--- src/rtl/display_pkg.sv ---
// Shared constants for the result display: 7-segment glyph table, blank and
// 'F' glyphs, the state-error code, and the one-hot state index encoder.
// Segment vectors are {g,f,e,d,c,b,a}, active-low.
package display_pkg;

  localparam int NUM_DIGITS = 4;

  localparam logic [6:0] SEG_BLANK = 7'h7F;
  localparam logic [6:0] SEG_F     = 7'h0E;
  localparam logic [3:0] STATE_ERR = 4'hE;

  // Hex glyphs 0-F; b and d are lowercase shapes.
  localparam logic [6:0] HEX_SEG [16] = '{
    7'h40, 7'h79, 7'h24, 7'h30,
    7'h19, 7'h12, 7'h02, 7'h78,
    7'h00, 7'h10, 7'h08, 7'h03,
    7'h46, 7'h21, 7'h06, 7'h0E
  };

  // One-hot state flags to index 0-5. Anything that is not exactly one-hot
  // shows up as the error code.
  function automatic logic [3:0] state_index(input logic [5:0] s);
    logic [3:0] idx;
    case (s)
      6'b000001: idx = 4'd0;
      6'b000010: idx = 4'd1;
      6'b000100: idx = 4'd2;
      6'b001000: idx = 4'd3;
      6'b010000: idx = 4'd4;
      6'b100000: idx = 4'd5;
      default:   idx = STATE_ERR;
    endcase
    return idx;
  endfunction

endpackage

--- src/rtl/hex_to_seg7.sv ---
// Combinational 4-bit to active-low 7-segment decoder.
module hex_to_seg7
  import display_pkg::*;
(
  input  logic [3:0] nib,
  output logic [6:0] seg
);

  assign seg = HEX_SEG[nib];

endmodule

--- src/rtl/result_display_driver.sv ---
// Multiplexed 4-digit common-anode display driver for the toy processor.
// Digits 1:0 show the result byte in hex, digit 2 the state index, digit 3 a
// sticky blinking overflow 'F'. DP on digit 3 tracks the live overflow flag.
// All outputs are registered; data reaches the pins two cycles after input.
module result_display_driver
  import display_pkg::*;
#(
  parameter int REFRESH_DIV = 50000,
  parameter int BLINK_DIV   = 64
) (
  input  logic       CLK,
  input  logic       RESET,
  input  logic [7:0] DATA_IN,
  input  logic       OVF_IN,
  input  logic [5:0] STATE_IN,
  output logic [6:0] SEG,
  output logic       DP,
  output logic [3:0] AN
);

  localparam int RW = (REFRESH_DIV > 1) ? $clog2(REFRESH_DIV) : 1;
  localparam int FW = (BLINK_DIV > 1) ? $clog2(BLINK_DIV) : 1;
  localparam int DW = $clog2(NUM_DIGITS);

  localparam logic [RW-1:0] RCNT_MAX  = RW'(REFRESH_DIV - 1);
  localparam logic [FW-1:0] FRAME_MAX = FW'(BLINK_DIV - 1);
  localparam logic [DW-1:0] DIG_MAX   = DW'(NUM_DIGITS - 1);

  logic [7:0]    data_q, data_d;
  logic          ovf_q, ovf_d;
  logic [5:0]    state_q, state_d;
  logic          ovf_sticky_q, ovf_sticky_d;
  logic [RW-1:0] rcnt_q, rcnt_d;
  logic [DW-1:0] dig_q, dig_d;
  logic [FW-1:0] frame_q, frame_d;
  logic          blink_q, blink_d;
  logic [3:0]    an_q, an_d;
  logic [6:0]    seg_q, seg_d;
  logic          dp_q, dp_d;

  logic          rcnt_wrap;
  logic          frame_tick;
  logic [3:0]    nib;
  logic [6:0]    dec_seg;

  // Capture, sticky overflow, and refresh/frame/blink counter next-state.
  always_comb begin
    data_d       = DATA_IN;
    ovf_d        = OVF_IN;
    state_d      = STATE_IN;
    ovf_sticky_d = ovf_sticky_q | ovf_q;

    rcnt_wrap  = (rcnt_q == RCNT_MAX);
    frame_tick = rcnt_wrap && (dig_q == DIG_MAX);

    rcnt_d  = rcnt_wrap ? '0 : rcnt_q + 1'b1;
    dig_d   = dig_q;
    frame_d = frame_q;
    blink_d = blink_q;

    if (rcnt_wrap) begin
      dig_d = (dig_q == DIG_MAX) ? '0 : dig_q + 1'b1;
    end
    if (frame_tick) begin
      if (frame_q == FRAME_MAX) begin
        frame_d = '0;
        blink_d = ~blink_q;
      end else begin
        frame_d = frame_q + 1'b1;
      end
    end
  end

  // Digit-select mux feeding the single hex decoder.
  always_comb begin
    nib = 4'h0;
    case (dig_q)
      2'd0:    nib = data_q[3:0];
      2'd1:    nib = data_q[7:4];
      2'd2:    nib = state_index(state_q);
      default: nib = 4'h0;
    endcase
  end

  hex_to_seg7 u_hex_to_seg7 (
    .nib (nib),
    .seg (dec_seg)
  );

  // Output register inputs: one anode low, glyph per digit, DP on digit 3.
  always_comb begin
    an_d  = ~(4'b0001 << dig_q);
    seg_d = dec_seg;
    dp_d  = 1'b1;
    if (dig_q == DIG_MAX) begin
      seg_d = (ovf_sticky_q && blink_q) ? SEG_F : SEG_BLANK;
      dp_d  = ~ovf_q;
    end
  end

  // State and output registers with synchronous reset.
  always_ff @(posedge CLK) begin
    if (RESET) begin
      data_q       <= '0;
      ovf_q        <= 1'b0;
      state_q      <= '0;
      ovf_sticky_q <= 1'b0;
      rcnt_q       <= '0;
      dig_q        <= '0;
      frame_q      <= '0;
      blink_q      <= 1'b0;
      an_q         <= 4'hF;
      seg_q        <= SEG_BLANK;
      dp_q         <= 1'b1;
    end else begin
      data_q       <= data_d;
      ovf_q        <= ovf_d;
      state_q      <= state_d;
      ovf_sticky_q <= ovf_sticky_d;
      rcnt_q       <= rcnt_d;
      dig_q        <= dig_d;
      frame_q      <= frame_d;
      blink_q      <= blink_d;
      an_q         <= an_d;
      seg_q        <= seg_d;
      dp_q         <= dp_d;
    end
  end

  assign AN  = an_q;
  assign SEG = seg_q;
  assign DP  = dp_q;

endmodule

--- config.mk ---
export PLATFORM = asap7
export DESIGN_NAME = result_display_driver
export DESIGN_NICKNAME = d
export VERILOG_FILES = /design/src/rtl/display_pkg.sv /design/src/rtl/hex_to_seg7.sv /design/src/rtl/result_display_driver.sv
export SDC_FILE = /design/constraint.sdc
export NUM_CORES = 1
export LEC_CHECK = 0
export ABC_CLOCK_PERIOD_IN_PS = 1220
export CELL_PAD_IN_SITES_DETAIL_PLACEMENT = 1
export CELL_PAD_IN_SITES_GLOBAL_PLACEMENT = 2
export CORE_MARGIN = 0.75
export CORE_UTILIZATION = 40
export CORNER = WC
export DETAILED_ROUTE_END_ITERATION = 8
export DONT_BUFFER_PORTS = 1
export PLACE_DENSITY_LB_ADDON = 0.1
export SLEW_MARGIN = 20
export SYNTH_ARGS = -nofsm -noshare
export SYNTH_HDL_FRONTEND = slang
export SYNTH_SLANG_ARGS = --single-unit
--- constraint.sdc ---
# times in ps, capacitances in fF
create_clock -name CLK -period 1220 [get_ports CLK]
set_input_delay 122 -clock CLK [delete_from_list [all_inputs] [get_ports CLK]]
set_output_delay 122 -clock CLK [all_outputs]
set_load 5 [all_outputs]
--- asap7_excerpts/config.mk ---
# Some lines of asap7/config.mk
# A value set with ?= is a default, which the design's own settings replace.
export DONT_USE_CELLS          = *x1p*_ASAP7* *xp*_ASAP7*
export DONT_USE_CELLS          += SDF* ICG*
export IO_PLACER_H             ?= M4
export IO_PLACER_V             ?= M5
export PLACE_DENSITY ?= 0.60
export MIN_ROUTING_LAYER       ?= M2
export MIN_CLK_ROUTING_LAYER   ?= M4
export MAX_ROUTING_LAYER       ?= M7
--- asap7_excerpts/tech.lef ---
# Some lines of asap7/lef/asap7_tech_1x_201209.lef
LAYER M1
  TYPE ROUTING ;
  DIRECTION VERTICAL ;
  PITCH 0.036 ;
  WIDTH 0.018 ;
END M1
LAYER M2
  TYPE ROUTING ;
  DIRECTION HORIZONTAL ;
  WIDTH 0.018 ;
  PITCH 0.045 0.036 ;
END M2
LAYER M3
  TYPE ROUTING ;
  DIRECTION VERTICAL ;
  PITCH 0.036 ;
  WIDTH 0.018 ;
END M3
LAYER M4
  TYPE ROUTING ;
  DIRECTION HORIZONTAL ;
  PITCH 0.048 ;
  WIDTH 0.024 ;
END M4
LAYER M5
  TYPE ROUTING ;
  DIRECTION VERTICAL ;
  PITCH 0.048 ;
  WIDTH 0.024 ;
END M5
LAYER M6
  TYPE ROUTING ;
  DIRECTION HORIZONTAL ;
  PITCH 0.064 ;
  WIDTH 0.032 ;
END M6
LAYER M7
  TYPE ROUTING ;
  DIRECTION VERTICAL ;
  PITCH 0.064 ;
  WIDTH 0.032 ;
  TYPE ROUTING ;
  DIRECTION VERTICAL ;
END M7
# Some lines of asap7/lef/asap7sc7p5t_28_R_1x_220121a.lef
SITE asap7sc7p5t
  CLASS CORE ;
  SIZE 0.054 BY 0.270 ;
END asap7sc7p5t
--- asap7_excerpts/setRC.tcl ---
# Some lines of asap7/setRC.tcl
# Resistance in kohm and capacitance in fF, per um of wire. Final timing uses extracted values instead.
set_layer_rc -layer M2 -resistance 4.62311E-02 -capacitance 1.84542E-01
set_layer_rc -layer M3 -resistance 3.63251E-02 -capacitance 1.53955E-01
set_layer_rc -layer M4 -resistance 2.03083E-02 -capacitance 1.89434E-01
set_layer_rc -layer M5 -resistance 1.93005E-02 -capacitance 1.71593E-01
set_layer_rc -layer M6 -resistance 1.18619E-02 -capacitance 1.76146E-01
set_layer_rc -layer M7 -resistance 1.25311E-02 -capacitance 1.47030E-01
set_wire_rc -signal -resistance 3.23151E-02 -capacitance 1.73323E-01
set_wire_rc -clock -resistance 5.13971E-02 -capacitance 1.44549E-01
--- asap7_excerpts/cells.lib ---
/* Parts of the Liberty data used for synthesis and timing (excerpt, values as in the source).
   Cells: for some kinds of gate, the type with the most total area after synthesis of the first
   run. Some cells of the worst setup path after layout of the first run are included. Delay tables
   are given for some arcs of that path, cut to the rows and columns near its slews and loads. Of an
   arc's conditions, only those that set its delay on the path are kept. Units and nominal
   conditions, the same in each file, are given once. Everything else is left out. */
/* asap7/lib/NLDM/asap7sc7p5t_SEQ_RVT_SS_nldm_220123.lib */
library (asap7sc7p5t_SEQ_RVT_SS_nldm_220123) {
  delay_model : table_lookup;
  capacitive_load_unit (1,ff);
  leakage_power_unit : "1pW";
  time_unit : "1ps";
  voltage_unit : "1V";
  input_threshold_pct_fall : 50;
  input_threshold_pct_rise : 50;
  nom_temperature : 100;
  nom_voltage : 0.63;
  output_threshold_pct_fall : 50;
  output_threshold_pct_rise : 50;
  slew_lower_threshold_pct_fall : 10;
  slew_lower_threshold_pct_rise : 10;
  slew_upper_threshold_pct_fall : 90;
  slew_upper_threshold_pct_rise : 90;
  operating_conditions (PVT_0P63V_100C) {
    process : 1;
    temperature : 100;
    voltage : 0.63;
  }
  lu_table_template (delay_template_7x7) {
    variable_1 : input_net_transition;
    variable_2 : total_output_net_capacitance;
  }
  cell (DFFHQNx1_ASAP7_75t_R) {
    area : 0.2916;
    leakage_power () {
      value : 3148.24;
    }
    pin (QN) {
      direction : output;
      function : "IQN";
      timing () {
        related_pin : "CLK";
        timing_sense : non_unate;
        timing_type : rising_edge;
        cell_fall (delay_template_7x7) {
          index_1 ("80, 160");
          index_2 ("2.88, 5.76");
          values ( \
            "113.216, 132.27", \
            "128.135, 147.19" \
          );
        }
      }
    }
    pin (CLK) {
      direction : input;
      capacitance : 0.446638;
    }
    pin (D) {
      direction : input;
      capacitance : 0.524726;
    }
    ff (IQN,IQNN) {
      clocked_on : "CLK";
      next_state : "!D";
    }
  }
}
/* asap7/lib/NLDM/asap7sc7p5t_SIMPLE_RVT_SS_nldm_211120.lib.gz */
library (asap7sc7p5t_SIMPLE_RVT_SS_nldm_211120) {
  lu_table_template (delay_template_7x7_x1) {
    variable_1 : input_net_transition;
    variable_2 : total_output_net_capacitance;
  }
  cell (AND2x2_ASAP7_75t_R) {
    area : 0.08748;
    leakage_power () {
      value : 2258.46;
    }
    pin (Y) {
      direction : output;
      function : "(A * B)";
    }
    pin (A) {
      direction : input;
      capacitance : 0.447496;
    }
    pin (B) {
      direction : input;
      capacitance : 0.490388;
    }
  }
  cell (AND2x4_ASAP7_75t_R) {
    area : 0.1458;
    pin (Y) {
      direction : output;
      function : "(A * B)";
      timing () {
        related_pin : "B";
        timing_sense : positive_unate;
        timing_type : combinational;
        cell_rise (delay_template_7x7_x1) {
          index_1 ("10, 20");
          index_2 ("2.88, 5.76, 11.52");
          values ( \
            "28.371, 33.9928, 43.9533", \
            "31.7077, 37.3114, 47.2811" \
          );
        }
      }
    }
    pin (A) {
      direction : input;
      capacitance : 0.952813;
    }
    pin (B) {
      direction : input;
      capacitance : 0.914873;
    }
  }
  cell (NAND2x1_ASAP7_75t_R) {
    area : 0.08748;
    leakage_power () {
      value : 1019.9;
    }
    pin (Y) {
      direction : output;
      function : "(!A) + (!B)";
    }
    pin (A) {
      direction : input;
      capacitance : 0.924899;
    }
    pin (B) {
      direction : input;
      capacitance : 0.924444;
    }
  }
  cell (OR3x1_ASAP7_75t_R) {
    area : 0.08748;
    pin (Y) {
      direction : output;
      function : "(A) + (B) + (C)";
      timing () {
        related_pin : "A";
        timing_sense : positive_unate;
        timing_type : combinational;
        cell_fall (delay_template_7x7_x1) {
          index_1 ("40, 80");
          index_2 ("1.44, 2.88");
          values ( \
            "54.2611, 63.2867", \
            "64.1409, 73.3708" \
          );
        }
      }
    }
    pin (A) {
      direction : input;
      capacitance : 0.549179;
    }
    pin (B) {
      direction : input;
      capacitance : 0.510903;
    }
    pin (C) {
      direction : input;
      capacitance : 0.511424;
    }
  }
  cell (OR5x1_ASAP7_75t_R) {
    area : 0.11664;
    pin (Y) {
      direction : output;
      function : "(A) + (B) + (C) + (D) + (E)";
      timing () {
        related_pin : "C";
        timing_sense : positive_unate;
        timing_type : combinational;
        cell_fall (delay_template_7x7_x1) {
          index_1 ("20, 40, 80");
          index_2 ("2.88, 5.76, 11.52");
          values ( \
            "88.3659, 106.487, 137.389", \
            "91.7795, 109.844, 140.758", \
            "98.3086, 116.329, 147.309" \
          );
        }
      }
    }
    pin (A) {
      direction : input;
      capacitance : 0.483058;
    }
    pin (B) {
      direction : input;
      capacitance : 0.434739;
    }
    pin (C) {
      direction : input;
      capacitance : 0.433194;
    }
    pin (D) {
      direction : input;
      capacitance : 0.434474;
    }
    pin (E) {
      direction : input;
      capacitance : 0.47167;
    }
  }
  cell (XOR2x2_ASAP7_75t_R) {
    area : 0.16038;
    pin (Y) {
      direction : output;
      function : "(A * !B) + (!A * B)";
      timing () {
        related_pin : "B";
        timing_sense : negative_unate;
        timing_type : combinational;
        when : "A";
        cell_rise (delay_template_7x7_x1) {
          index_1 ("40, 80");
          index_2 ("1.44, 2.88");
          values ( \
            "59.9333, 65.8999", \
            "69.838, 75.7896" \
          );
        }
      }
    }
    pin (A) {
      direction : input;
      capacitance : 0.847255;
    }
    pin (B) {
      direction : input;
      capacitance : 0.901156;
    }
  }
}
Word level (Yosys, flattened, before mapping)
Memories as Yosys holds them, arrays and structs flattened.
Cells that the tools add are included.
{"block": "totals", "reg_bits": 53, "mem_bits_ro": 112, "in_bits": 17, "out_inout_bits": 12, "word_cells": 48, "mem_count": 1}
{"block": "classes", "add_sub_neg": 3, "n_lt_le_gt_ge": 1, "eq_ne": 11, "shift": 1, "mux": 8, "bitwise": 6, "n_reduce_logical": 6}
{"memory": "(name not given)", "words": 16, "width": 7, "read_ports": 1, "rd_clocked_by_memory_dff": 0, "wr": 0, "line": "hex_to_seg7.sv:9", "rtl": "assign seg = HEX_SEG[nib];"}
{"cell": "two-way mux 7 bit", "count": 4}
{"cell": "one-hot mux 4 bit (6 select lines)", "count": 1}
{"cell": "adder 16 x 1 -> 16 bit (second input constant)", "count": 1}
{"cell": "== test 16 bit (second input constant)", "count": 1}
{"cell": "== test 6 bit (second input constant)", "count": 2}
{"cell": "one-hot mux 4 bit (3 select lines)", "count": 1}
{"cell": "adder 6 x 1 -> 6 bit (second input constant)", "count": 1}
{"cell": "== test 6 x 1 -> 1 bit (second input constant)", "count": 1}
{"cell": "== test 6 x 2 -> 1 bit (second input constant)", "count": 1}
{"cell": "== test 6 x 3 -> 1 bit (second input constant)", "count": 1}
{"cell": "== test 6 x 4 -> 1 bit (second input constant)", "count": 1}
{"cell": "== test 6 x 5 -> 1 bit (second input constant)", "count": 1}
{"cell": "two-way mux 6 bit", "count": 1}
{"cell": ">= comparator 5 bit (second input constant)", "count": 1}
{"cell": "inverter 4 -> 5 bit", "count": 1}
{"cell": "== test 2 bit (second input constant)", "count": 2}
{"cell": "inverter 4 bit", "count": 1}
{"cell": "OR reduction 2 bit", "count": 2}
{"cell": "left shift 1 x 2 -> 4 bit (first input constant)", "count": 1}
{"cell": "inverter 1 bit", "count": 3}
{"cell": "adder 2 x 1 -> 2 bit (second input constant)", "count": 1}
{"cell": "== test 2 x 1 -> 1 bit (second input constant)", "count": 1}
{"cell": "logical AND 1 bit", "count": 2}
{"cell": "zero test 2 bit", "count": 1}
{"cell": "3 further kinds", "count": 3}

Depth between registers and ports, before layout
Gate-level depths: netlist of the first run.
{"block": "depth", "ltp_word": 8, "depth_mapped": 8, "depth_no_buf": 6}

Hierarchy
A second synthesis of the first run with hierarchy kept.
{"block": "unflattened", "hier_cells": 283, "hier_area_um2": 37.485}
{"mod": "result_display_driver", "instances": 1, "cells_per_inst": 252, "area_each_um2": 34.482, "seq_area_each_um2": 15.455}
{"mod": "hex_to_seg7", "instances": 1, "cells_per_inst": 31, "area_each_um2": 3.003, "seq_area_each_um2": 0.000}

Worst setup path after synthesis of the first run
No wires, ideal clock.
{"block": "synth_timing", "path_type": "register to register", "from": "register rcnt_q[0]", "to": "register rcnt_q[15]", "setup_time_ps": 27.7, "arrival_ps": 481.5, "required_ps": 1192.3, "path_slack_ps": 710.9, "stages_incl_launch_ff": 7, "n_path_buf": 0, "period_less_slack_ps": 509.1, "path_cell_list": "DFFHQNx1 > OR5x2 > OR5x2 > OR3x1 > OR3x1 > XOR2x2 > AND2x4"}
{"block": "synth_via", "elab_chain_len": 2, "elab_cells_between_ends": 3, "classes_between": "add/sub (1); eq/ne (1); reduce/logical (1)"}
{"element": "start: declaration", "line": "result_display_driver.sv:33", "rtl": "logic [RW-1:0] rcnt_q, rcnt_d;"}
{"element": "start signal: assignment", "line": "result_display_driver.sv:120", "rtl": "rcnt_q <= rcnt_d;"}
{"element": "branches (longest 2 deep; another with adder 16 x 1 -> 16 bit)"}
Several ways; the timed one is not identified.
A chain may end at the register's enable or synchronous reset.

Worst setup path after layout of the first run
{"block": "layout_timing", "from": "register rcnt_q[0]", "to": "register frame_q[4]"}
{"block": "layout_via", "elab_chain_len": 2}
{"element": "== test 16 bit", "line": "result_display_driver.sv:53", "rtl": "rcnt_wrap = (rcnt_q == RCNT_MAX);"}
{"element": "logical AND 1 bit", "line": "result_display_driver.sv:54", "rtl": "frame_tick = rcnt_wrap && (dig_q == DIG_MAX);"}
{"element": "end signal: assignment", "line": "result_display_driver.sv:122", "rtl": "frame_q <= frame_d;"}
{"element": "end: declaration", "line": "result_display_driver.sv:35", "rtl": "logic [FW-1:0] frame_q, frame_d;"}
Every way passes these cells.

Use of the excerpt's cells after synthesis of the first run
{"cell_type": "DFFHQNx1", "count": 53, "total_area_um2": 15.455}
{"cell_type": "AND2x2", "count": 31, "total_area_um2": 2.712}
{"cell_type": "NAND2x1", "count": 23, "total_area_um2": 2.012}
{"cell_type": "OR3x1", "count": 20, "total_area_um2": 1.750}
{"cell_type": "XOR2x2", "count": 9, "total_area_um2": 1.443}
{"cell_type": "OR5x1", "count": 4, "total_area_um2": 0.467}
{"cell_type": "AND2x4", "count": 2, "total_area_um2": 0.292}
{"cell_type": "types not in the excerpt (25)", "count": 116, "total_area_um2": 11.372}
{"cell_type": "total", "count": 258, "total_area_um2": 35.502}

Cell delays on the worst setup path of the routed design of the first run
Loads are pin plus wire capacitance. Wire resistance can move a delay away from a plain table lookup.
{"block": "layout_path_start", "path_type": "register to register", "launch_clk_at_ps": 90.2}
{"cell_type": "DFFHQNx1", "arc": "CLK to QN", "edge_in_out": "rise to fall", "input_wire_delay_ps": 0.0, "input_slew_ps": 81.5, "fanout": 5, "output_load_fF": 3.54, "arc_delay_ps": 117.7, "t_out_ps": 207.9}
{"cell_type": "OR3x1", "arc": "A to Y", "edge_in_out": "fall to fall", "input_wire_delay_ps": 0.2, "input_slew_ps": 62.3, "fanout": 3, "output_load_fF": 2.17, "arc_delay_ps": 64.3, "t_out_ps": 272.4}
{"cell_type": "OR2x2", "arc": "B to Y", "edge_in_out": "fall to fall", "input_wire_delay_ps": 0.1, "input_slew_ps": 34.7, "fanout": 3, "output_load_fF": 2.18, "arc_delay_ps": 46.0, "t_out_ps": 318.6}
{"cell_type": "OR5x1", "arc": "C to Y", "edge_in_out": "fall to fall", "input_wire_delay_ps": 0.2, "input_slew_ps": 21.9, "fanout": 9, "output_load_fF": 7.30, "arc_delay_ps": 114.1, "t_out_ps": 432.9}
{"cell_type": "OR5x1", "arc": "D to Y", "edge_in_out": "fall to fall", "input_wire_delay_ps": 1.7, "input_slew_ps": 96.4, "fanout": 3, "output_load_fF": 2.49, "arc_delay_ps": 98.4, "t_out_ps": 533.0}
{"cell_type": "XOR2x2", "arc": "B to Y", "edge_in_out": "fall to rise", "input_wire_delay_ps": 0.2, "input_slew_ps": 46.4, "fanout": 1, "output_load_fF": 0.95, "arc_delay_ps": 59.5, "t_out_ps": 592.7}
{"cell_type": "AND2x4", "arc": "B to Y", "edge_in_out": "rise to rise", "input_wire_delay_ps": 0.1, "input_slew_ps": 16.8, "fanout": 1, "output_load_fF": 0.55, "arc_delay_ps": 26.1, "t_out_ps": 618.8}
{"block": "layout_path_end", "arrival_ps": 618.9, "required_ps": 1294.8, "path_slack_ps": 676.0}

==> results.cfg, run 1 <==
[floorplan]
num_io_pins = 29
die_height_um = 10.9
floorplan.die_area_um2 = 119
dieWidth_um = 10.9
num_rows = 34
core_um2 = 86.3
start_util_pct = 41.2

[place]
dp.cells = 316
place_ws_ps = 686
numPortBuffers = 0
detailedPlacementHpwl_um = 409
placed_area_um2 = 36.7
gp_routability_congestion = 0.519

[timing]
hold_ws_ps = 15.1
final_period_minus_worst_setup_slack_ps = 544
fmaxAchievable_mhz = 1840
fin_skew_ps = 14.5
fin_tns_setup_ps = 0
max_slew.worst_pin.slew_ps = 200
post-route-worst-setup-slack_ps = 676
rsz0062_at_grt = false
timing.final.max_slew_violations = 0
number_of_hold_violations_in_the_final_report = 0
final-setup-viol-count = 0
worst_rel_slew_slack_pct = 37.5
final_min_period_over_clock_period_pct = 44.6

[clock_tree]
cts_repair_resize_count = 0
cts_made_buffers = 5
clock_path_buffers = 2
worst_skew_pair.late_latency_ps = 93
cts.reportedPaths.clkPinSlew_ps = 86
cts_setup_buffers = 0
clock_tree.htree_level_count = 2
tritoncts = done
root_buffer = BUFx2
clock-sinks = 53

[detailed_routing]
detail_route.wirelength.m2_um = 263
drt_first_iter_violations = 69
dr.pass1.iters = 2
final_routed_drc_violation_total = 0
via_count = 2008
antenna_left = 0
dr_wl_m3_um = 241
post_drt_wl_per_cell_um = 1.68
finalWirelength_um = 546
m4_wirelength_um = 27
drt-vias-per-instance = 6.18

[logic_synthesis]
synth_seq_area_share_pct = 43.5
syn_nets = 275
cell_count_after_synthesis = 258
synth_cell_type_count = 32
postSynthAreaPerCell_um2 = 0.138
synth-seq-cells = 53
yosys_warnings = 1
syn_std_cell_area_um2 = 35.5

[setup_path]
arrival_ps = 619
worst_setup_ep_type = flop
timing.critical_path.fanout_max = 9
timing.critical_path.required_ps = 1295
path_class = flop to flop
ff2ff_setup_slack_ps = 676
setup.worst_path.start_class = flop

[grt]
grt_start_max_net_pins = 28
grt_pass1_vias = 2036
global_route.overflow_total = 0
wire_length_of_the_first_global_routing_pass_um = 947
globalRouteTotalUtil_pct = 5.98

[worst_hold_path]
hp-class = primary input to flop

[cells_and_area]
finish.cell_count_without_fillers = 325
post_route_cells_drive_above_1_share_pct = 31.5
antennaDiodeCount = 0
post-route-cell-area_um2 = 37.6
finish.net_count = 273
area_growth_syn_to_layout_pct = 6.00
postLayoutCoreUtil_pct = 43.6

[pwr]
power.static_leakage_nw = 423
vdd_ir_drop_max_uv = 517
pwr_density_cell_mw_per_mm2 = 1840
total_power_mw = 0.0694

[outcome]
run_status = finished clean

[job]
max_cap_viol_count = 0
[layer usage]
metal / up-vias / part of all wire, % / global-route usage [%]
M7: - / 0 / 0
M6: 0 / 0 / 0
M5: 0 / 2.4 / 1.70
M4: 13 / 4.9 / 2.03
M3: 56 / 44 / 11.0
M2: 1072 / 48 / 14.6
M1: 867 / - / -
[power breakdown]
part	switching (mW)	internal (mW)	leakage [nW]
combinational	0.00403	0.00368	264
sequential	0.000935	0.0415	149
clock	0.0140	0.00479	9.79
[placed cells by master, fill, tap and decap left out, types with 2 or more instances in the layout]
cell	synthesis	routed
DFFHQNx1	53	53
AND2x2	31	31
NAND2x1	23	23
INVx1	22	22
OR3x1	20	20
AND3x1	19	19
OR2x2	9	9
XOR2x2	9	9
AO21x1	8	8
BUFx2	10	7
OAI21x1	6	6
OA211x2	5	5
OR5x1	4	4
XNOR2x2	4	4
AO221x1	4	4
AOI21x1	3	3
NOR2x1	3	3
AND4x1	3	3
AOI211x1	3	3
AO31x2	3	3
AND2x4	2	2
OR5x2	2	2
AND5x1	2	2
OR2x4	2	2
[worst paths after layout]
path / to / cells past startpoint / from
worst max register to register: frame_q[4] / 6 / rcnt_q[0]
worst min register to register: ovf_sticky_q / 1 / ovf_q
worst min-delay path: ovf_q / 1 / OVF_IN
worst max-delay path: frame_q[4] / 6 / rcnt_q[0]
[layout make-up]
| cell class | instances | area [um^2] |
|---|---|---|
| multi-input cells | 172 | 18.2 |
| clock buffers | 5 | 0.365 |
| inverters | 22 | 0.962 |
| well taps | 68 | 1.98 |
| repair buffers | 2 | 0.146 |
| fillers | 506 | 48.6 |
| clock inverters | 3 | 0.510 |
| flip-flops and latches | 53 | 15.5 |
[state kept, by name (all words and copies together), names as in the netlist]
signal and flops:
AN 4, data_q 8, rcnt_q 16, blink_q 1, ovf_sticky_q 1, DP 1, dig_q 2, SEG 7
ovf_q 1, frame_q 6, state_q 6
[cell usage after synthesis (all sizes together)]
| library cell | instances | area (um^2) |
|---|---|---|
| AND2 | 33 | 3.00 |
| AND3 | 20 | 1.76 |
| AND4 | 3 | 0.306 |
| AND5 | 2 | 0.233 |
| AO21 | 8 | 0.700 |
| AO211 | 1 | 0.233 |
| AO22 | 1 | 0.131 |
| AO221 | 4 | 0.583 |
| AO31 | 3 | 0.700 |
| AOI21 | 3 | 0.350 |
| AOI211 | 3 | 0.525 |
| BUF | 11 | 0.875 |
| DFFHQN | 53 | 15.5 |
| INV | 22 | 0.962 |
| MAJ | 1 | 0.131 |
| NAND2 | 23 | 2.01 |
| NAND3 | 1 | 0.160 |
| NOR2 | 3 | 0.262 |
| OA211 | 5 | 0.583 |
| OA22 | 1 | 0.146 |
| OAI21 | 6 | 0.700 |
| OR2 | 11 | 1.02 |
| OR3 | 20 | 1.75 |
| OR4 | 1 | 0.102 |
| OR5 | 6 | 0.729 |
| XNOR2 | 4 | 0.642 |
| XOR2 | 9 | 1.44 |
[kinds of logic (layout without fill, tap and decap cells)]
family	after synthesis	after routing	synth area share, %
and+or+nand+nor	123	123	32.0
adders and majority gates	1	1	0.370
DFF	53	53	43.5
AOI/OAI and AO/OA	35	35	13.1
xor gates and xnor gates	13	13	5.87
buffers and inverters	33	32	5.17
[repair_timing]
action / 4_1_cts / 5_1_grt
hold endpoints to repair: 1 / 0
endpoints found under the setup margin: 0 / 0
hold buffers: 1 / 0
[critical path, cell delays in order, from the launching register on]
cell	delay [ps]
DFFHQNx1	118
OR3x1	64
OR2x2	46
OR5x1	114
OR5x1	98
XOR2x2	59
AND2x4	26
(Power assumes the default switching activity.)
==> run 2, diff against run 1 <==
--- a/config.mk
+++ b/config.mk
@@ -5,7 +5,8 @@
 export SDC_FILE = /design/constraint.sdc
 export NUM_CORES = 1
 export LEC_CHECK = 0
-export ABC_CLOCK_PERIOD_IN_PS = 1220
+export ABC_AREA = 1
+export ABC_CLOCK_PERIOD_IN_PS = 570
 export CELL_PAD_IN_SITES_DETAIL_PLACEMENT = 1
 export CELL_PAD_IN_SITES_GLOBAL_PLACEMENT = 2
 export CORE_MARGIN = 0.75
==> constraint.sdc (replaced) <==
# times in ps, capacitances in fF
create_clock -name CLK -period 570 [get_ports CLK]
set_input_delay 57 -clock CLK [delete_from_list [all_inputs] [get_ports CLK]]
set_output_delay 57 -clock CLK [all_outputs]
set_load 5 [all_outputs]
==> run 2 against run 1 <==
Against the previous run:
- maximum frequency grew 17%
- sequential share of layout area down 5.7 points
- die area is 7.4% higher
- critical path depth is 3 higher
- global-route usage hardly changed
- cell area is 16% higher
- first-iteration DRC count fell by 81%
- combinational power rose to 2.6 times the previous value
- power up 150%
- largest cell class unchanged
- clock-buffer cell count is 3 higher
- critical path type unchanged
- setup slack lost 570 ps
- synthesized cell count is 16% higher
==> results.cfg, run 2 <==
[clock_tree]
clock-sinks = 53
cts.reportedPaths.clkPinSlew_ps = 76
cts_repair_resize_count = 0
root_buffer = BUFx2
tritoncts = done
worst_skew_pair.late_latency_ps = 88
cts_made_buffers = 5
clock_tree.htree_level_count = 2
clock_path_buffers = 2

[timing]
worst_rel_slew_slack_pct = 52.1
fin_skew_ps = 10.6
final-setup-viol-count = 0
rsz0062_at_grt = false
final_period_minus_worst_setup_slack_ps = 467
max_slew.worst_pin.slew_ps = 153
final_min_period_over_clock_period_pct = 81.9
number_of_hold_violations_in_the_final_report = 0
fmaxAchievable_mhz = 2140
timing.final.max_slew_violations = 0
fin_tns_setup_ps = 0
hold_ws_ps = 10.4

[detailed_routing]
antenna_left = 0
drt_first_iter_violations = 13
final_routed_drc_violation_total = 0
dr.pass1.iters = 2
post_drt_wl_per_cell_um = 1.40
drt-vias-per-instance = 5.51
via_count = 2249
finalWirelength_um = 572
m4_wirelength_um = 27
detail_route.wirelength.m2_um = 267
dr_wl_m3_um = 268

[setup_path]
arrival_ps = 533
ff2ff_setup_slack_ps = 103
worst_setup_ep_type = flop
timing.critical_path.fanout_max = 5
path_class = flop to flop
r2r_end = SEG[1]
worstRegToRegCells = 9
crit-reg2reg-launch = dig_q[1]
timing.critical_path.required_ps = 636
setup.worst_path.start_class = flop

[logic_synthesis]
post_synth_most_frequent_cells = 53 x DFFHQNx1, 43 x INVx1, 33 x NAND2x1
synth.most_common_cell = DFFHQNx1
cell_count_after_synthesis = 300
synth_cell_type_count = 29
syn_std_cell_area_um2 = 38.6
synth_seq_area_share_pct = 40.1
synth_largest_area_cell = DFFHQNx1
yosys_most_used_dff = DFFHQNx1
yosys_warnings = 1
syn_nets = 317
synth-seq-cells = 53
synth_top_area_share_pct = 40.1
synth.top_cells.by_area = DFFHQNx1 40%, NAND2x1 7.5%, NOR2x1 6.6%
asyncSetResetFlopFracSynth_pct = 0
postSynthAreaPerCell_um2 = 0.129

[pwr]
vdd_ir_drop_max_uv = 1380
power.static_leakage_nw = 513
pwr_density_cell_mw_per_mm2 = 3910

[grt]
global_route.overflow_total = 0
grt_start_max_net_pins = 25
globalRouteTotalUtil_pct = 6.02
grt_pass1_vias = 2278
wire_length_of_the_first_global_routing_pass_um = 995

[cells_and_area]
max_flop_register = rcnt_q
mostFrequentLayoutCell = DFFHQNx1
largest_reg_flops = 16
multi_input_area_um2 = 20.2
antennaDiodeCount = 0
postLayoutCoreUtil_pct = 46.0
fillerInstances = 636
register_area_um2 = 15.5
post_route_cells_drive_above_1_share_pct = 31.5
layout.cells.most_common_list = 53 x DFFHQNx1, 43 x INVx1, 39 x BUFx2
finish.net_count = 352
area_growth_syn_to_layout_pct = 13.3

[place]
detailedPlacementHpwl_um = 432
numPortBuffers = 0
gp_routability_congestion = 0.499

[floorplan]
die_height_um = 11.3
num_io_pins = 29
core_um2 = 95.0
num_rows = 36
dieWidth_um = 11.3
start_util_pct = 40.6
floorplan.die_area_um2 = 128

[worst_hold_path]
holdCritStartpoint = STATE_IN[1]
hold_path_end = state_q[1]
hp-class = primary input to flop
worst_hold_path_stage_count = 3

[outcome]
run_status = finished clean

[job]
max_cap_viol_count = 0
-- run 2: cell types whose count changed in the layout (fill, tap and decap cells not counted), sizes merged, moves of 6 or more --
cell   before  now
AND2       33   23
AND3       20   14
AOI21       3   18
BUF         7   42
INV        24   49
NAND2      23   40
NOR2        3   35
OA21        0   11
OR2        11    1
OR3        20    6
OR5         6    0
-- run 2: stage by stage --
step / power [mW] / cells / setup slack, ps / area (um^2)
after floorplan: 0.110 / 300 / 150 / 38.6
after global placement: 0.111 / 367 / 114 / 40.1
after detailed placement: 0.111 / 367 / 113 / 40.1
after CTS: 0.173 / 408 / 101 / 43.7
after global routing: 0.177 / 408 / 79.6 / 43.7
final: 0.171 / 408 / 103 / 43.7
-- run 2: cells by family after synthesis --
kind of cell	count (synthesis)	share of synthesized area [%]
xor gates and xnor gates	10	4.20
and+or+nand+nor	129	32.7
AOI/OAI and AO/OA	53	15.5
DFF	53	40.1
buffers and inverters	55	7.52
-- run 2: cell type report --
type                            instances  share of cell area [%]
Clock buffer                            8                    2.77
Inverter                               49                    5.17
Multi-Input combinational cell        192                    46.2
Sequential cell                        53                    35.4
Tap cell                               72                    4.80
Timing Repair Buffer                   34                    5.67
-- run 2: power by group --
part	switching, mW	leakage [nW]	internal, mW
registers	0.00182	149	0.0884
clock network	0.0275	23.1	0.0325
logic	0.0118	342	0.00835
-- run 2: metal layers --
metal  share of wire [%]  GRT usage, %
M2                    47          14.3
M3                    47          11.7
M4                   4.7          1.99
M5                   1.7          1.37
M6                     0             0
M7                     0             0
-- run 2: repair_timing --
| action | in CTS | in global routing |
|---|---|---|
| setup buffers | 0 | 0 |
| endpoints found under the hold margin | 25 | 0 |
| hold buffers | 33 | 0 |
-- run 2: worst max-delay path by stage --
| stage | start | end | slack, ps | cells after the start |
|---|---|---|---|---|
| floorplan | dig_q[1] | SEG[1] | 150 | 9 |
| global placement | dig_q[0] | SEG[1] | 114 | 9 |
| detailed placement | dig_q[0] | SEG[1] | 113 | 9 |
| CTS | dig_q[1] | SEG[1] | 101 | 9 |
| global route | dig_q[1] | SEG[1] | 80 | 9 |
| finish | dig_q[1] | SEG[1] | 103 | 9 |
-- run 2: worst max-delay path: stages, from the launching register on --
cell and delay (ps):
DFFHQNx1 125, NAND2x1 74, OAI22x1 38, AOI21x1 51
INVx2 32, NOR2x2 33, OAI21x1 25, INVx1 24
NAND2x1 21, NAND2x2 20
==> run 3, diff against run 2 <==
--- a/config.mk
+++ b/config.mk
@@ -5,8 +5,8 @@
 export SDC_FILE = /design/constraint.sdc
 export NUM_CORES = 1
 export LEC_CHECK = 0
-export ABC_AREA = 1
-export ABC_CLOCK_PERIOD_IN_PS = 570
+export ABC_AREA = 0
+export ABC_CLOCK_PERIOD_IN_PS = 490
 export CELL_PAD_IN_SITES_DETAIL_PLACEMENT = 1
 export CELL_PAD_IN_SITES_GLOBAL_PLACEMENT = 2
 export CORE_MARGIN = 0.75
==> constraint.sdc (replaced) <==
# times in ps, capacitances in fF
create_clock -name CLK -period 490 [get_ports CLK]
set_input_delay 49 -clock CLK [delete_from_list [all_inputs] [get_ports CLK]]
set_output_delay 49 -clock CLK [all_outputs]
set_load 5 [all_outputs]
==> run 3 against run 2 <==
Against the previous run:
- cell count shrank 2.0%
- routed wire length rose by 13%
- clock skew down 0.082 ps
- register-to-register slack worse by 100 ps
- global-route usage grew 0.63 points
- core utilization grew 4.1 points
- non-clock buffer count increased by 43
==> results.cfg, run 3 (synthesized netlist as in run 1, its figures left out) <==
[outcome]
run_status = finished clean

[cells_and_area]
finish.cell_count_without_fillers = 400
finish.net_count = 348
largest_reg_flops = 16
mostFrequentLayoutCell = BUFx2
fillerInstances = 593
post_route_cells_drive_above_1_share_pct = 47.0
max_flop_register = rcnt_q
layout.cells.most_common_list = 78 x BUFx2, 53 x DFFHQNx1, 31 x AND2x2
antennaDiodeCount = 0
area_growth_syn_to_layout_pct = 21.8

[setup_path]
worst_setup_ep_type = flop
crit_path_top_delay_cell = DFFHQNx1
worst_path_largest_cell_delay_ps = 98
worstPathCellList = OR2x2 > OR5x1 > OR5x1 > OR5x1 > XOR2x2 > AND2x4
cp_num_buf_inv = 0
worstSetupPathDepth = 6
critPathTopFamily = simple AND/OR/NAND/NOR gates
cell_type_with_the_highest_occurrence_count_on_the_critical_path = OR5x1
timing.critical_path.fanout_max = 4
timing.critical_path.required_ps = 562
arrival_ps = 559
path_class = flop to flop
worstRegToRegCells = 6
setup.worst_path.start_class = flop

[grt]
grt_start_max_net_pins = 28
global_route.overflow_total = 0
wire_length_of_the_first_global_routing_pass_um = 1060
grt_pass1_vias = 2377
globalRouteTotalUtil_pct = 6.64

[timing]
hold_ws_ps = 18.0
timing.final.max_slew_violations = 0
final_period_minus_worst_setup_slack_ps = 487
rsz0062_at_grt = true
max_slew.worst_pin.slew_ps = 136
final-setup-viol-count = 0
fin_skew_ps = 10.5
worst_rel_slew_slack_pct = 57.4
number_of_hold_violations_in_the_final_report = 0
fmaxAchievable_mhz = 2050
final_min_period_over_clock_period_pct = 99.5

[detailed_routing]
post_drt_wl_per_cell_um = 1.61
via_count = 2382
drt_first_iter_violations = 56
detail_route.wirelength.m2_um = 258
drt-vias-per-instance = 5.96
antenna_left = 0
m4_wirelength_um = 27
finalWirelength_um = 645
dr.pass1.iters = 4
dr_wl_m3_um = 343
final_routed_drc_violation_total = 0

[clock_tree]
worst_skew_pair.late_latency_ps = 90
root_buffer = BUFx2
cts_made_buffers = 5
clock_tree.htree_level_count = 2
clock-sinks = 53
tritoncts = done
clock_path_buffers = 2
cts.reportedPaths.clkPinSlew_ps = 82

[pwr]
vdd_ir_drop_max_uv = 1420
power.static_leakage_nw = 520
pwr_density_cell_mw_per_mm2 = 4210

[floorplan]
core_um2 = 86.3
num_rows = 34
start_util_pct = 41.2
num_io_pins = 29
dieWidth_um = 10.9
die_height_um = 10.9
floorplan.die_area_um2 = 119

[worst_hold_path]
hp-class = primary input to flop
worst_hold_path_stage_count = 4

[place]
gp_routability_congestion = 0.543
detailedPlacementHpwl_um = 445
dp.cells = 339
numPortBuffers = 0

[job]
max_cap_viol_count = 0
==> run 3: cell types whose count changed in the layout (fill, tap and decap cells not counted), sizes merged, moves of 10 or more <==
cell / previous run / this run
INV: 49 / 23
OR3: 6 / 20
OA21: 11 / 0
OR2: 1 / 11
NOR2: 35 / 3
AOI21: 18 / 3
AND2: 23 / 33
NAND2: 40 / 23
BUF: 42 / 83
==> run 3: path summary, 6_finish.rpt <==
kind                                 start           end  slack (ps)
worst max-delay path            rcnt_q[14]    frame_q[4]           3
worst max register to register  rcnt_q[14]    frame_q[4]           3
worst min-delay path                 RESET  ovf_sticky_q          18
worst min register to register       ovf_q            DP          98
==> run 3: stage by stage <==
stage	power [mW]	utilization, %	TNS (ps)	area, um^2	setup slack (ps)
6_report	0.182	50.1	0	43.2	2.65
5_1_grt	0.188	50.1	-8.99	43.2	-4.62
4_1_cts	0.182	49.2	0	42.5	6.62
3_5_place_dp	0.130	44.5	0	38.4	3.72
3_3_place_gp	0.130	44.5	0	38.4	5.54
2_1_floorplan	0.128	-	-23.0	35.5	-15.6
==> run 3: routing by layer <==
layer | global-route usage [%] | part of all wire [%] | up-vias
M1 | - | - | 1017
M2 | 13.7 | 40 | 1291
M3 | 14.7 | 53 | 58
M4 | 1.96 | 4.2 | 16
M5 | 1.73 | 2.3 | 0
M6 | 0 | 0 | 0
M7 | 0 | 0 | -
==> run 3: worst reg2reg max path: stages (launching register included) <==
cell and delay, ps:
DFFHQNx1 98, OR2x2 42, OR5x1 64, OR5x1 89, OR5x1 93, XOR2x2 61, AND2x4 26
==> run 3: area by class of cell <==
class,count,area (um^2),share of cell area [%]
clock buffers,6,0.569,1.31
clock inverters,2,0.394,0.910
inverters,22,0.962,2.23
multi-input cells,172,18.2,42.1
flip-flops and latches,53,15.5,35.7
well taps,68,1.98,4.59
repair buffers,77,5.67,13.1
==> run 3: repair_timing <==
action                                  CTS  global route
gates resized for setup                   0             3
setup buffers                             2             3
hold buffers                             41             7
hold endpoints to repair                 24             7
pin swaps                                 2             8
endpoints found under the setup margin    6             5
==> run 3: power by group <==
part / internal (mW) / switching (mW) / leakage (nW)
registers: 0.103 / 0.00191 / 149
clock network: 0.0173 / 0.0336 / 11.9
logic: 0.0133 / 0.0121 / 360
total: 0.134 / 0.0476 / 520
